<file path="src/rtl/operand_fetch.sv">
// Operand fetch stage between decode and execute: reads the GPR file, bypasses
// the writeback in flight, scoreboards pending destinations and stalls on hazards.
module operand_fetch #(
  parameter int DATA_W = 32,
  parameter int ADDR_W = 5
) (
  input  logic              clk,
  input  logic              rst_n,
  input  logic              req_valid,
  output logic              req_ready,
  input  logic [ADDR_W-1:0] req_a_addr,
  input  logic [ADDR_W-1:0] req_b_addr,
  input  logic [ADDR_W-1:0] req_dest,
  input  logic              req_we,
  output logic [ADDR_W-1:0] rf_a_addr,
  output logic [ADDR_W-1:0] rf_b_addr,
  input  logic [DATA_W-1:0] rf_a_data,
  input  logic [DATA_W-1:0] rf_b_data,
  input  logic              wb_valid,
  input  logic [ADDR_W-1:0] wb_addr,
  input  logic [DATA_W-1:0] wb_data,
  output logic              op_valid,
  input  logic              op_ready,
  output logic [DATA_W-1:0] op_a,
  output logic [DATA_W-1:0] op_b,
  output logic [ADDR_W-1:0] op_dest,
  output logic              op_we
);

  localparam int NREG = 1 << ADDR_W;

  typedef enum logic {
    ST_EMPTY = 1'b0,
    ST_FULL  = 1'b1
  } state_t;

  state_t            r_state;
  state_t            w_state_next;
  logic [NREG-1:0]   r_pending;
  logic [NREG-1:0]   w_pending_next;
  logic [DATA_W-1:0] r_op_a;
  logic [DATA_W-1:0] r_op_b;
  logic [ADDR_W-1:0] r_op_dest;
  logic              r_op_we;

  logic              w_byp_a;
  logic              w_byp_b;
  logic              w_byp_dest;
  logic              w_raw_a;
  logic              w_raw_b;
  logic              w_waw;
  logic              w_hazard;
  logic              w_out_free;
  logic              w_accept;
  logic [DATA_W-1:0] w_src_a;
  logic [DATA_W-1:0] w_src_b;

  assign rf_a_addr = req_a_addr;
  assign rf_b_addr = req_b_addr;

  // The register file only updates at the edge, so a same-cycle writeback must
  // be forwarded whether or not the register was scoreboarded.
  assign w_byp_a    = wb_valid && (wb_addr == req_a_addr);
  assign w_byp_b    = wb_valid && (wb_addr == req_b_addr);
  assign w_byp_dest = wb_valid && (wb_addr == req_dest);

  assign w_src_a = w_byp_a ? wb_data : rf_a_data;
  assign w_src_b = w_byp_b ? wb_data : rf_b_data;

  assign w_raw_a  = r_pending[req_a_addr] && !w_byp_a;
  assign w_raw_b  = r_pending[req_b_addr] && !w_byp_b;
  assign w_waw    = req_we && r_pending[req_dest] && !w_byp_dest;
  assign w_hazard = w_raw_a || w_raw_b || w_waw;

  assign op_valid   = (r_state == ST_FULL);
  assign w_out_free = !op_valid || op_ready;
  assign req_ready  = !w_hazard && w_out_free;
  assign w_accept   = req_valid && req_ready;

  // Clear first, then set, so a new claim beats a retiring writeback.
  always_comb begin
    w_pending_next = r_pending;
    if (wb_valid) begin
      w_pending_next[wb_addr] = 1'b0;
    end
    if (w_accept && req_we) begin
      w_pending_next[req_dest] = 1'b1;
    end
  end

  always_comb begin
    w_state_next = r_state;
    case (r_state)
      ST_EMPTY: begin
        if (w_accept) begin
          w_state_next = ST_FULL;
        end
      end
      ST_FULL: begin
        if (op_ready && !w_accept) begin
          w_state_next = ST_EMPTY;
        end
      end
      default: w_state_next = ST_EMPTY;
    endcase
  end

  always_ff @(posedge clk or negedge rst_n) begin
    if (!rst_n) begin
      r_state   <= ST_EMPTY;
      r_pending <= '0;
    end else begin
      r_state   <= w_state_next;
      r_pending <= w_pending_next;
    end
  end

  // Bundle registers change only on accept, which keeps them stable under backpressure.
  always_ff @(posedge clk or negedge rst_n) begin
    if (!rst_n) begin
      r_op_a    <= '0;
      r_op_b    <= '0;
      r_op_dest <= '0;
      r_op_we   <= 1'b0;
    end else if (w_accept) begin
      r_op_a    <= w_src_a;
      r_op_b    <= w_src_b;
      r_op_dest <= req_dest;
      r_op_we   <= req_we;
    end
  end

  assign op_a    = r_op_a;
  assign op_b    = r_op_b;
  assign op_dest = r_op_dest;
  assign op_we   = r_op_we;

endmodule

</file>
<file path="config.mk">
export PLATFORM = ihp-sg13g2
export DESIGN_NAME = operand_fetch
export DESIGN_NICKNAME = d
export VERILOG_FILES = /design/src/rtl/operand_fetch.sv
export SDC_FILE = /design/constraint.sdc
export NUM_CORES = 1
export LEC_CHECK = 0
export ABC_CLOCK_PERIOD_IN_PS = 2400
export BUFFER_PORTS_ARGS = -buffer_cell sg13g2_buf_1
export CAP_MARGIN = 10
export CELL_PAD_IN_SITES_DETAIL_PLACEMENT = 0
export CELL_PAD_IN_SITES_GLOBAL_PLACEMENT = 1
export CORE_MARGIN = 17
export CORE_UTILIZATION = 47
export CTS_BUF_LIST = sg13g2_buf_4 sg13g2_buf_8
export DETAILED_ROUTE_END_ITERATION = 16
export PLACE_DENSITY = 0.95
export SLEW_MARGIN = 20
export SYNTH_ARGS = -nofsm -noshare
export SYNTH_HDL_FRONTEND = slang
export SYNTH_SLANG_ARGS = --single-unit
</file>
<file path="constraint.sdc">
create_clock -name clk -period 2.4 [get_ports clk]
set_input_delay 0.48 -clock clk [delete_from_list [all_inputs] [get_ports clk]]
set_output_delay 0.48 -clock clk [all_outputs]
set_load 0.005 [all_outputs]
</file>
==> out/metrics.yaml, run 1 <==
syn_area_sq_um: 11000
syn_nets: 616
cap_violations: 0
fp.dieArea_sq_um: 35000
die_y_um: 187
tightest_slew_ns: 0.488
multiInputGateArea_sq_um: 5140
area_growth_pct: 15.2
yosys.area.top_type: "dfrbpq_1"
fin_util_pct: 55.0
synth_top_area_share_pct: 45.8
synth_area_leaders: "dfrbpq_1 (46%), mux2_1 (23%), mux4_1 (9.3%)"
worst_path_max_delay_cell: "buf_1"
rsz0062_at_grt: "false"
min_period_over_period_pct: 92.9
place_inst: 710
power.internal_uw: 4240
row_count: 40
dieWidth_um: 187
wl_per_cell_um: 35.0
fin_cells: 736
syn_inst: 494
clk_latency_ns: 0.23
slew_viol_final: 0
routed_wirelength_mm: 25.8
ff_latch_area_sq_um: 5050
fmax_mhz: 448
clockBufferDepth: 2
cts_hold_buf: 0
violations: "fanout limit"
holdCritPathClass: "reg -> reg"
core_area_sq_um: 23100
p_sw_uw: 1150
ys_ff_latch: 103
total_power_uw: 5390
drc: 0
route.vias.total: 4777
vdd_drop_max_mv: 2.57
ioPinCount: 204
port_buffers: 203
finalNetCount: 851
drive_gt1_share_pct: 4.21
dp_hpwl_mm: 21.3
drv_fanout: 1
skew_ns: 0.00759
gr-total-overflow: 0
combPwrFrac_pct: 21.5
synth-warning-count: 1
taps: 0
powerDensity_nw_per_um2: 424
cp_cell_sequence: "buf_1 > buf_1 > mux4_1 > nand4_1 > nand4_1 > o21ai_1 > and4_1 > buf_1"
viasPerCell: 6.49
track_usage_pct: 9.47
yosys.cell_types.count: 27
swShare_pct: 21.4
dr_wl_metal4_mm: 1.04
dr.pass1.iters: 4
htreeDepth: 4
p_clk_share_pct: 17.7
max-slew-margin-rel_pct: 80.5
cts_sinks: 103
critPathMaxStageDelay_ns: 0.27
cts.clk_slew.worst_paths_ns: 0.03
hold_viol: 0
cp_max_fo: 7
gp_congestion: 0.510
finalSetupTns_ns: 0
critPathLaunchType: "primary input"
cts_buffers: 17
grt_antenna_before_repair: 0
first_global_vias: 5024
crit_type: "in -> out"
crit_arrival_ns: 1.75
endpoint_kind: "output port"
cts_tree: "built"
layout_min_cycle_time_ns: 2.23
synth.yosys.seq_area_share_pct: 45.8
ant_nets: 0
grt_pass1_wl_mm: 37.2
diodes: 0
initial_utilization_pct: 47.8
clock_tree.root_cell: "buf_8"
post_cts_resized: 0
fillCellCount: 1192
cts_setup_buffers: 0
share_seq_of_total_power_pct: 60.8
critPathRequiredTime_ns: 1.92
grt_max_degree: 17
p_leak_uw: 0.736
avgSynthCellArea_sq_um: 22.3
cp_common_cell: "buf_1"
wl_metal3_mm: 12.1
dr.first_iter.drc_count: 280
run_status: "finished, violations left"
setup_viol: 0
metal2_length_mm: 12.6
synthFlopType: "dfrbpq_1"
==> synth_stat cells (4+ instances only) <==
| master | number |
|---|---|
| dfrbpq_1 | 103 |
| buf_8 | 7 |
| and2_1 | 7 |
| mux4_1 | 27 |
| buf_4 | 12 |
| o21ai_1 | 65 |
| xor2_1 | 12 |
| buf_1 | 24 |
| buf_2 | 4 |
| nand4_1 | 4 |
| nand3_1 | 7 |
| nand2_1 | 39 |
| nor2_1 | 4 |
| and3_1 | 6 |
| mux2_1 | 138 |
| nand2b_1 | 6 |
| buf_16 | 6 |
| nor2b_1 | 6 |
==> stage by stage <==
step	area (sq um)	setup WS [ns]	hold WS (ns)
global route	12700	0.0949	0.326
global placement	12200	0.174	0.307
detailed placement	12200	0.142	0.309
floorplan	11000	0.660	0.289
CTS	12700	0.188	0.318
finish	12700	0.169	0.316
==> worst max-delay path, delay by kind of cell <==
kind / cells / cell delay, ns
buffers and inverters: 3 / 0.62
AND/OR/NAND/NOR: 3 / 0.36
multiplexers: 1 / 0.16
AO/OA/AOI/OAI: 1 / 0.13
==> metal layers <==
metal   track usage [%]  up-vias  part of all wire (%)
Metal1                -     2373                     -
Metal2             23.3     2256                    49
Metal3             15.4      145                    47
Metal4           0.0644        3                   4.0
Metal5                0        -                  0.11
==> layout by cell type, fill, tap and decap left out, drive strengths merged <==
master  instances
a21oi           1
and2            7
and3            6
and4            1
buf           286
dfrbpq        103
inv            12
mux2          138
mux4           27
nand2          39
nand2b          6
nand3           7
nand3b          2
nand4           4
nor2            4
nor2b           6
nor3            3
nor4            3
o21ai          65
or3             1
xnor2           3
xor2           12
==> path summary, 6_finish.rpt <==
path / slack, ns / start / cells past startpoint / to
setup / recovery: 0.17 / req_dest[0] / 8 / req_ready
hold / removal: 0.32 / op_b[18]$_DFFE_PN0P_ / 1 / op_b[18]$_DFFE_PN0P_
setup reg to reg: 0.78 / r_pending[9]$_DFF_PN0_ / 8 / op_a[21]$_DFFE_PN0P_
hold reg to reg: 0.32 / op_b[18]$_DFFE_PN0P_ / 1 / op_b[18]$_DFFE_PN0P_
max in group asynchronous: 1.30 / rst_n / 3 / r_pending[25]$_DFF_PN0_
min in group asynchronous: 0.57 / rst_n / 1 / op_dest[1]$_DFFE_PN0P_
==> cells by family (layout without fill, tap and decap cells) <==
logic type             after synthesis  count (layout)  synth area share (%)
multiplexers                       165             165                  32.0
flip-flops                         103             103                  45.8
AND/OR/NAND/NOR                     89              89                  7.18
AO/OA/AOI/OAI                       66              66                  5.43
buffers and inverters               56             298                  7.60
XOR/XNOR                            15              15                  1.97
==> state kept, by name, indices dropped and copies added (netlist names) <==
signal	count
op_b	32
r_pending	32
op_valid	1
op_a	32
op_we	1
op_dest	5
==> cell type report <==
cell class	count	area share [%]
multi-input cells	335	40.5
flip-flops and latches	103	39.7
repair buffers	269	16.1
clock buffers	17	3.16
clock inverters	9	0.386
inverters	3	0.129
==> power by group through the flow <==
stage               Combinational [uW]  Clock [uW]  Sequential [uW]
global placement                  1130           0             3290
finish                            1160         952             3280
detailed placement                1150           0             3300
CTS                               1170         963             3280
global route                      1250        1030             3320
floorplan                          700           0             3250
Power figures use the tool's default switching activity.
==> inputs of run 2 (changes only) <==
--- a/config.mk
+++ b/config.mk
@@ -5,11 +5,12 @@
 export SDC_FILE = /design/constraint.sdc
 export NUM_CORES = 1
 export LEC_CHECK = 0
-export ABC_CLOCK_PERIOD_IN_PS = 2400
+export ABC_CLOCK_PERIOD_IN_PS = 2600
 export BUFFER_PORTS_ARGS = -buffer_cell sg13g2_buf_1
 export CAP_MARGIN = 10
 export CELL_PAD_IN_SITES_DETAIL_PLACEMENT = 0
 export CELL_PAD_IN_SITES_GLOBAL_PLACEMENT = 1
+export CORE_ASPECT_RATIO = 0.8
 export CORE_MARGIN = 17
 export CORE_UTILIZATION = 47
 export CTS_BUF_LIST = sg13g2_buf_4 sg13g2_buf_8
==> constraint.sdc (replaced) <==
create_clock -name clk -period 2.6 [get_ports clk]
set_input_delay 0.52 -clock clk [delete_from_list [all_inputs] [get_ports clk]]
set_output_delay 0.52 -clock clk [all_outputs]
set_load 0.005 [all_outputs]
==> out/metrics.yaml, run 2 (same netlist as run 1, synthesis figures left out) <==
fp.dieArea_sq_um: 35100  # +0.18%
slew_viol_final: 0  # unchanged
cts_setup_buffers: 0  # unchanged
cts_hold_buf: 0  # unchanged
dieWidth_um: 205  # +9.7%
fin_util_pct: 55.9  # +0.84 points
skew_ns: 0.00574  # -0.00185 ns
cts_tree: "built"
tightest_slew_ns: 0.715  # +0.226 ns
powerDensity_nw_per_um2: 391  # -7.8%
crit_type: "in -> out"
gp_congestion: 0.583  # +14%
endpoint_kind: "output port"
cts.clk_slew.worst_paths_ns: 0.03  # about the same
worst_path_max_delay_cell: "buf_1"
p_leak_uw: 0.708  # -3.7%
critPathRequiredTime_ns: 2.08  # +0.16 ns
htreeDepth: 4  # unchanged
fin_cells: 736  # unchanged
max-slew-margin-rel_pct: 71.5  # -9.0 points
run_status: "finished, violations left"
vdd_drop_max_mv: 3.61  # +41%
clockBufferDepth: 2  # unchanged
total_power_uw: 4940  # -8.3%
setup_viol: 0  # unchanged
min_period_over_period_pct: 90.2
gr-total-overflow: 0  # unchanged
drv_fanout: 1  # unchanged
crit_arrival_ns: 1.82  # +0.07 ns
viasPerCell: 6.60  # +1.7%
wl_per_cell_um: 34.8  # -0.59%
route.vias.total: 4858  # +1.7%
finalNetCount: 851  # unchanged
place_inst: 710  # unchanged
drive_gt1_share_pct: 3.40  # -0.82 points
row_count: 35  # -13%
mostFrequentLayoutCells: "buf_1 (262), mux2_1 (138), dfrbpq_1 (103)"
initial_utilization_pct: 48.8  # +1.0 points
hold_viol: 0  # unchanged
port_buffers: 203  # unchanged
cap_violations: 0  # unchanged
clk_latency_ns: 0.23  # about the same
violations: "fanout limit"
cts_sinks: 103  # unchanged
layout_commonest_cell: "buf_1"
ioPinCount: 204  # unchanged
clock_tree.root_cell: "buf_8"
cp_cell_sequence: "buf_1 > buf_1 > mux4_1 > nand4_1 > nand4_1 > o21ai_1 > and4_1 > buf_1"
holdCritPathClass: "reg -> reg"
grt_max_degree: 17  # unchanged
first_global_vias: 5149  # +2.5%
layout_min_cycle_time_ns: 2.34
fmax_mhz: 427
diodes: 0  # unchanged
crit_family: "buffers and inverters"
core_area_sq_um: 22600  # -2.0%
post_cts_resized: 0  # unchanged
ant_nets: 0  # unchanged
routed_wirelength_mm: 25.6  # -0.59%
dp_hpwl_mm: 21.1  # -0.98%
track_usage_pct: 9.63  # +0.16 points
die_y_um: 171  # -8.6%
grt_pass1_wl_mm: 38.3  # +3.0%
cp_num_buf_inv: 3  # unchanged
area_growth_pct: 14.5
critPathLaunchType: "primary input"
dr.first_iter.drc_count: 299  # +6.8%
cp_max_fo: 7  # unchanged
taps: 0  # unchanged
cp_common_cell: "buf_1"
rsz0062_at_grt: "false"
critPathMaxStageDelay_ns: 0.27  # about the same
cts_buffers: 17  # unchanged
drc: 0  # unchanged
grt_antenna_before_repair: 0  # unchanged
dr.pass1.iters: 4  # unchanged
-- run 2: changes by cell type in the layout (fill, tap and decap cells not counted) --
cell,before,now
buf_8,20,17
buf_1,256,262
buf_4,5,2
-- run 2: report_power, final --
group	internal, uW	total [uW]	switching (uW)
clock	487	875	387
combinational	587	1040	448
sequential	2820	3030	211
total	3890	4940	1050
-- run 2: path summary, 6_finish.rpt --
path                                         start                      end  slack, ns  depth (start not counted)
max                                    req_dest[0]                req_ready       0.26                          8
min                           op_b[21]$_DFFE_PN0P_     op_b[21]$_DFFE_PN0P_       0.31                          1
max reg2reg                r_pending[22]$_DFF_PN0_   op_dest[2]$_DFFE_PN0P_       0.77                         10
min reg2reg                   op_b[21]$_DFFE_PN0P_     op_b[21]$_DFFE_PN0P_       0.31                          1
max in group asynchronous                    rst_n  r_pending[27]$_DFF_PN0_       1.26                          4
min in group asynchronous                    rst_n     op_a[13]$_DFFE_PN0P_       0.72                          2
-- run 2: metrics by stage --
step / setup WS (ns) / instance area, sq um / setup TNS [ns] / hold slack [ns]
floorplan: 0.780 / 11000 / 0 / 0.289
global placement: 0.102 / 12200 / 0 / 0.304
detailed placement: -0.00442 / 12200 / -0.00442 / 0.308
CTS: 0.243 / 12600 / 0 / 0.319
global route: 0.148 / 12600 / 0 / 0.325
finish: 0.256 / 12600 / 0 / 0.314
-- run 2: layer usage --
| metal | up-vias | global-route usage [%] | wire length [um] | share of wire, % |
|---|---|---|---|---|
| Metal3 | 159 | 15.7 | 11800 | 46 |
| Metal5 | - | 0 | 76 | 0.30 |
| Metal2 | 2327 | 23.8 | 12800 | 50 |
| Metal4 | 9 | 0 | 1020 | 4.0 |
| Metal1 | 2363 | - | - | - |
-- run 2: layout make-up --
class	count	area (sq um)
clock buffer	17	401
clock inverter	9	49.0
sequential	103	5050
fill	1158	9980
timing repair buffer	269	1980
multi-input combinational	335	5140
inverter	3	16.3
==> inputs of run 3 (changes only) <==
--- a/config.mk
+++ b/config.mk
@@ -12,8 +12,7 @@
 export CELL_PAD_IN_SITES_GLOBAL_PLACEMENT = 1
 export CORE_ASPECT_RATIO = 0.8
 export CORE_MARGIN = 17
-export CORE_UTILIZATION = 47
-export CTS_BUF_LIST = sg13g2_buf_4 sg13g2_buf_8
+export CORE_UTILIZATION = 44
 export DETAILED_ROUTE_END_ITERATION = 16
 export PLACE_DENSITY = 0.95
 export SLEW_MARGIN = 20
==> out/metrics.yaml, run 3 (same netlist as run 1, synthesis figures left out) <==
finalNetCount: 847  # -0.47%
p_clk_share_pct: 25.5  # +7.8 points
gr-total-overflow: 0  # unchanged
violations: "fanout limit"
routed_wirelength_mm: 27.0  # +5.4%
run_status: "finished, violations left"
layout_commonest_cell: "buf_1"
initial_utilization_pct: 45.9  # -2.9 points
placed_cell_area_sq_um: 12200  # +0.22%
crit_family: "buffers and inverters"
drive_gt1_share_pct: 4.78  # +1.4 points
die_y_um: 176  # +2.7%
grt_antenna_before_repair: 0  # unchanged
setup_viol: 0  # unchanged
worst_path_max_delay_cell: "buf_1"
max-slew-margin-rel_pct: 72.3  # +0.75 points
share_seq_of_total_power_pct: 55.5  # -5.8 points
route.vias.total: 4918  # +1.2%
clock_tree.root_cell: "buf_8"
taps: 0  # unchanged
p_leak_uw: 0.782  # +10%
reg2regPathDepth: 9  # -1
fmax_mhz: 419  # -1.7%
cts_tree: "built"
cap_violations: 0  # unchanged
dr.pass1.iters: 4  # unchanged
finalSetupTns_ns: 0  # unchanged
dr.first_iter.drc_count: 325  # +8.7%
grt_max_degree: 17  # unchanged
drc: 0  # unchanged
fillCellCount: 1267  # +9.4%
min-delay-start: "op_b[10]$_DFFE_PN0P_"
wl_metal3_mm: 12.9  # +9.5%
area_growth_pct: 18.0
worstHoldPathCells: 1  # unchanged
layout_min_cycle_time_ns: 2.38  # +0.0399 ns
port_buffers: 203  # unchanged
rsz0062_at_grt: "false"
fin_cells: 732  # -0.54%
cts.clk_slew.worst_paths_ns: 0.03  # about the same
min_period_over_period_pct: 91.7  # +1.5 points
critPathRequiredTime_ns: 2.08  # about the same
r2r-end: "r_pending[11]$_DFF_PN0_"
first_global_vias: 5353  # +4.0%
dieWidth_um: 211  # +2.8%
rrSetupSlack_ns: 0.67  # -0.10 ns
critPathLaunchType: "primary input"
dp_hpwl_mm: 22.1  # +5.0%
grt_pass1_wl_mm: 40.3  # +5.4%
cts_setup_buffers: 0  # unchanged
post_cts_resized: 0  # unchanged
vdd_drop_max_mv: 6.57  # +82%
ioPinCount: 204  # unchanged
holdPathEnd: "op_b[10]$_DFFE_PN0P_"
ant_nets: 0  # unchanged
combPwrFrac_pct: 19.0  # -2.0 points
wl_per_cell_um: 36.9  # +6.0%
drv_fanout: 1  # unchanged
fp.dieArea_sq_um: 37000  # +5.6%
clockBufferDepth: 2  # unchanged
p_sw_uw: 1150  # +10%
swShare_pct: 21.0  # -0.22 points
cp_num_buf_inv: 3  # unchanged
slew_viol_final: 0  # unchanged
cts_hold_buf: 0  # unchanged
mostFrequentLayoutCells: "buf_1 (248), mux2_1 (138), dfrbpq_1 (103)"
tightest_slew_ns: 0.696  # -0.0188 ns
hold_viol: 0  # unchanged
row_count: 36  # +2.9%
cp_max_fo: 8  # +1
cts_buffers: 17  # unchanged
power.internal_uw: 4350  # +12%
critPathMaxStageDelay_ns: 0.26  # about the same
htreeDepth: 4  # unchanged
fin_hold_ws_ns: 0.317  # +0.00267 ns
skew_ns: 0.00594  # +0.000203 ns
endpoint_kind: "output port"
diodes: 0  # unchanged
gp_congestion: 0.597  # +2.3%
powerDensity_nw_per_um2: 423  # +8.1%
place_inst: 706  # -0.56%
core_area_sq_um: 24000  # +6.3%
cts_sinks: 103  # unchanged
viasPerCell: 6.72  # +1.8%
r2r_start: "r_pending[22]$_DFF_PN0_"
ff_latch_area_sq_um: 5050  # unchanged
track_usage_pct: 9.68  # +0.051 points
holdCritPathClass: "reg -> reg"
metal2_length_mm: 12.9  # +1.3%
cp_common_cell: "buf_1"
dr_wl_metal4_um: 996  # -1.9%
fin_area_sq_um: 13000  # +3.0%
cp_cell_sequence: "buf_1 > buf_1 > mux4_1 > nand2_1 > nand4_1 > o21ai_1 > and4_1 > buf_1"
crit_arrival_ns: 1.86  # +0.04 ns
clk_latency_ns: 0.30  # +0.07 ns
crit_type: "in -> out"
multiInputGateArea_sq_um: 5140  # unchanged
==> run 3: changes by cell type in the layout (fill, tap and decap cells not counted), sizes merged <==
cell,delta
buf,-4
==> run 3: worst max-delay path by stage <==
stage                     start                      end  slack [ns]  depth (start not counted)
floorplan           req_dest[0]                req_ready        0.78                          7
global placement    req_dest[1]  r_pending[11]$_DFF_PN0_        0.17                         11
detailed placement  req_dest[1]  r_pending[11]$_DFF_PN0_        0.10                         11
CTS                 req_dest[1]                req_ready        0.27                          8
global route        req_dest[1]                req_ready        0.15                          8
finish              req_dest[1]                req_ready        0.22                          8
==> run 3: per-layer routing <==
layer,global-route usage [%],vias to the layer above,share of wire (%)
Metal4,0.372,15,3.7
Metal1,-,2369,-
Metal3,16.7,162,48
Metal5,0,-,0.75
Metal2,22.3,2372,48
==> run 3: layout make-up <==
cell class,instances,share of cell area [%]
clock inverters,9,0.377
inverters,3,0.126
flip-flops and latches,103,38.8
multi-input cells,335,39.5
repair buffers,265,15.4
clock buffers,17,5.76
==> run 3: metrics by stage <==
step	utilization [%]	setup slack, ns	total power, uW
floorplan	-	0.780	3650
global placement	50.8	0.170	4080
detailed placement	50.8	0.100	4120
CTS	54.1	0.265	5530
global route	54.1	0.154	5710
finish	54.1	0.216	5500
==> run 3: power by group through the flow <==
stage	combinational [uW]	clock, uW	sequential (uW)
4_1_cts	1060	1420	3050
5_1_grt	1140	1480	3100
6_report	1050	1400	3050
3_3_place_gp	1030	0	3050
2_1_floorplan	646	0	3000
3_5_place_dp	1050	0	3070
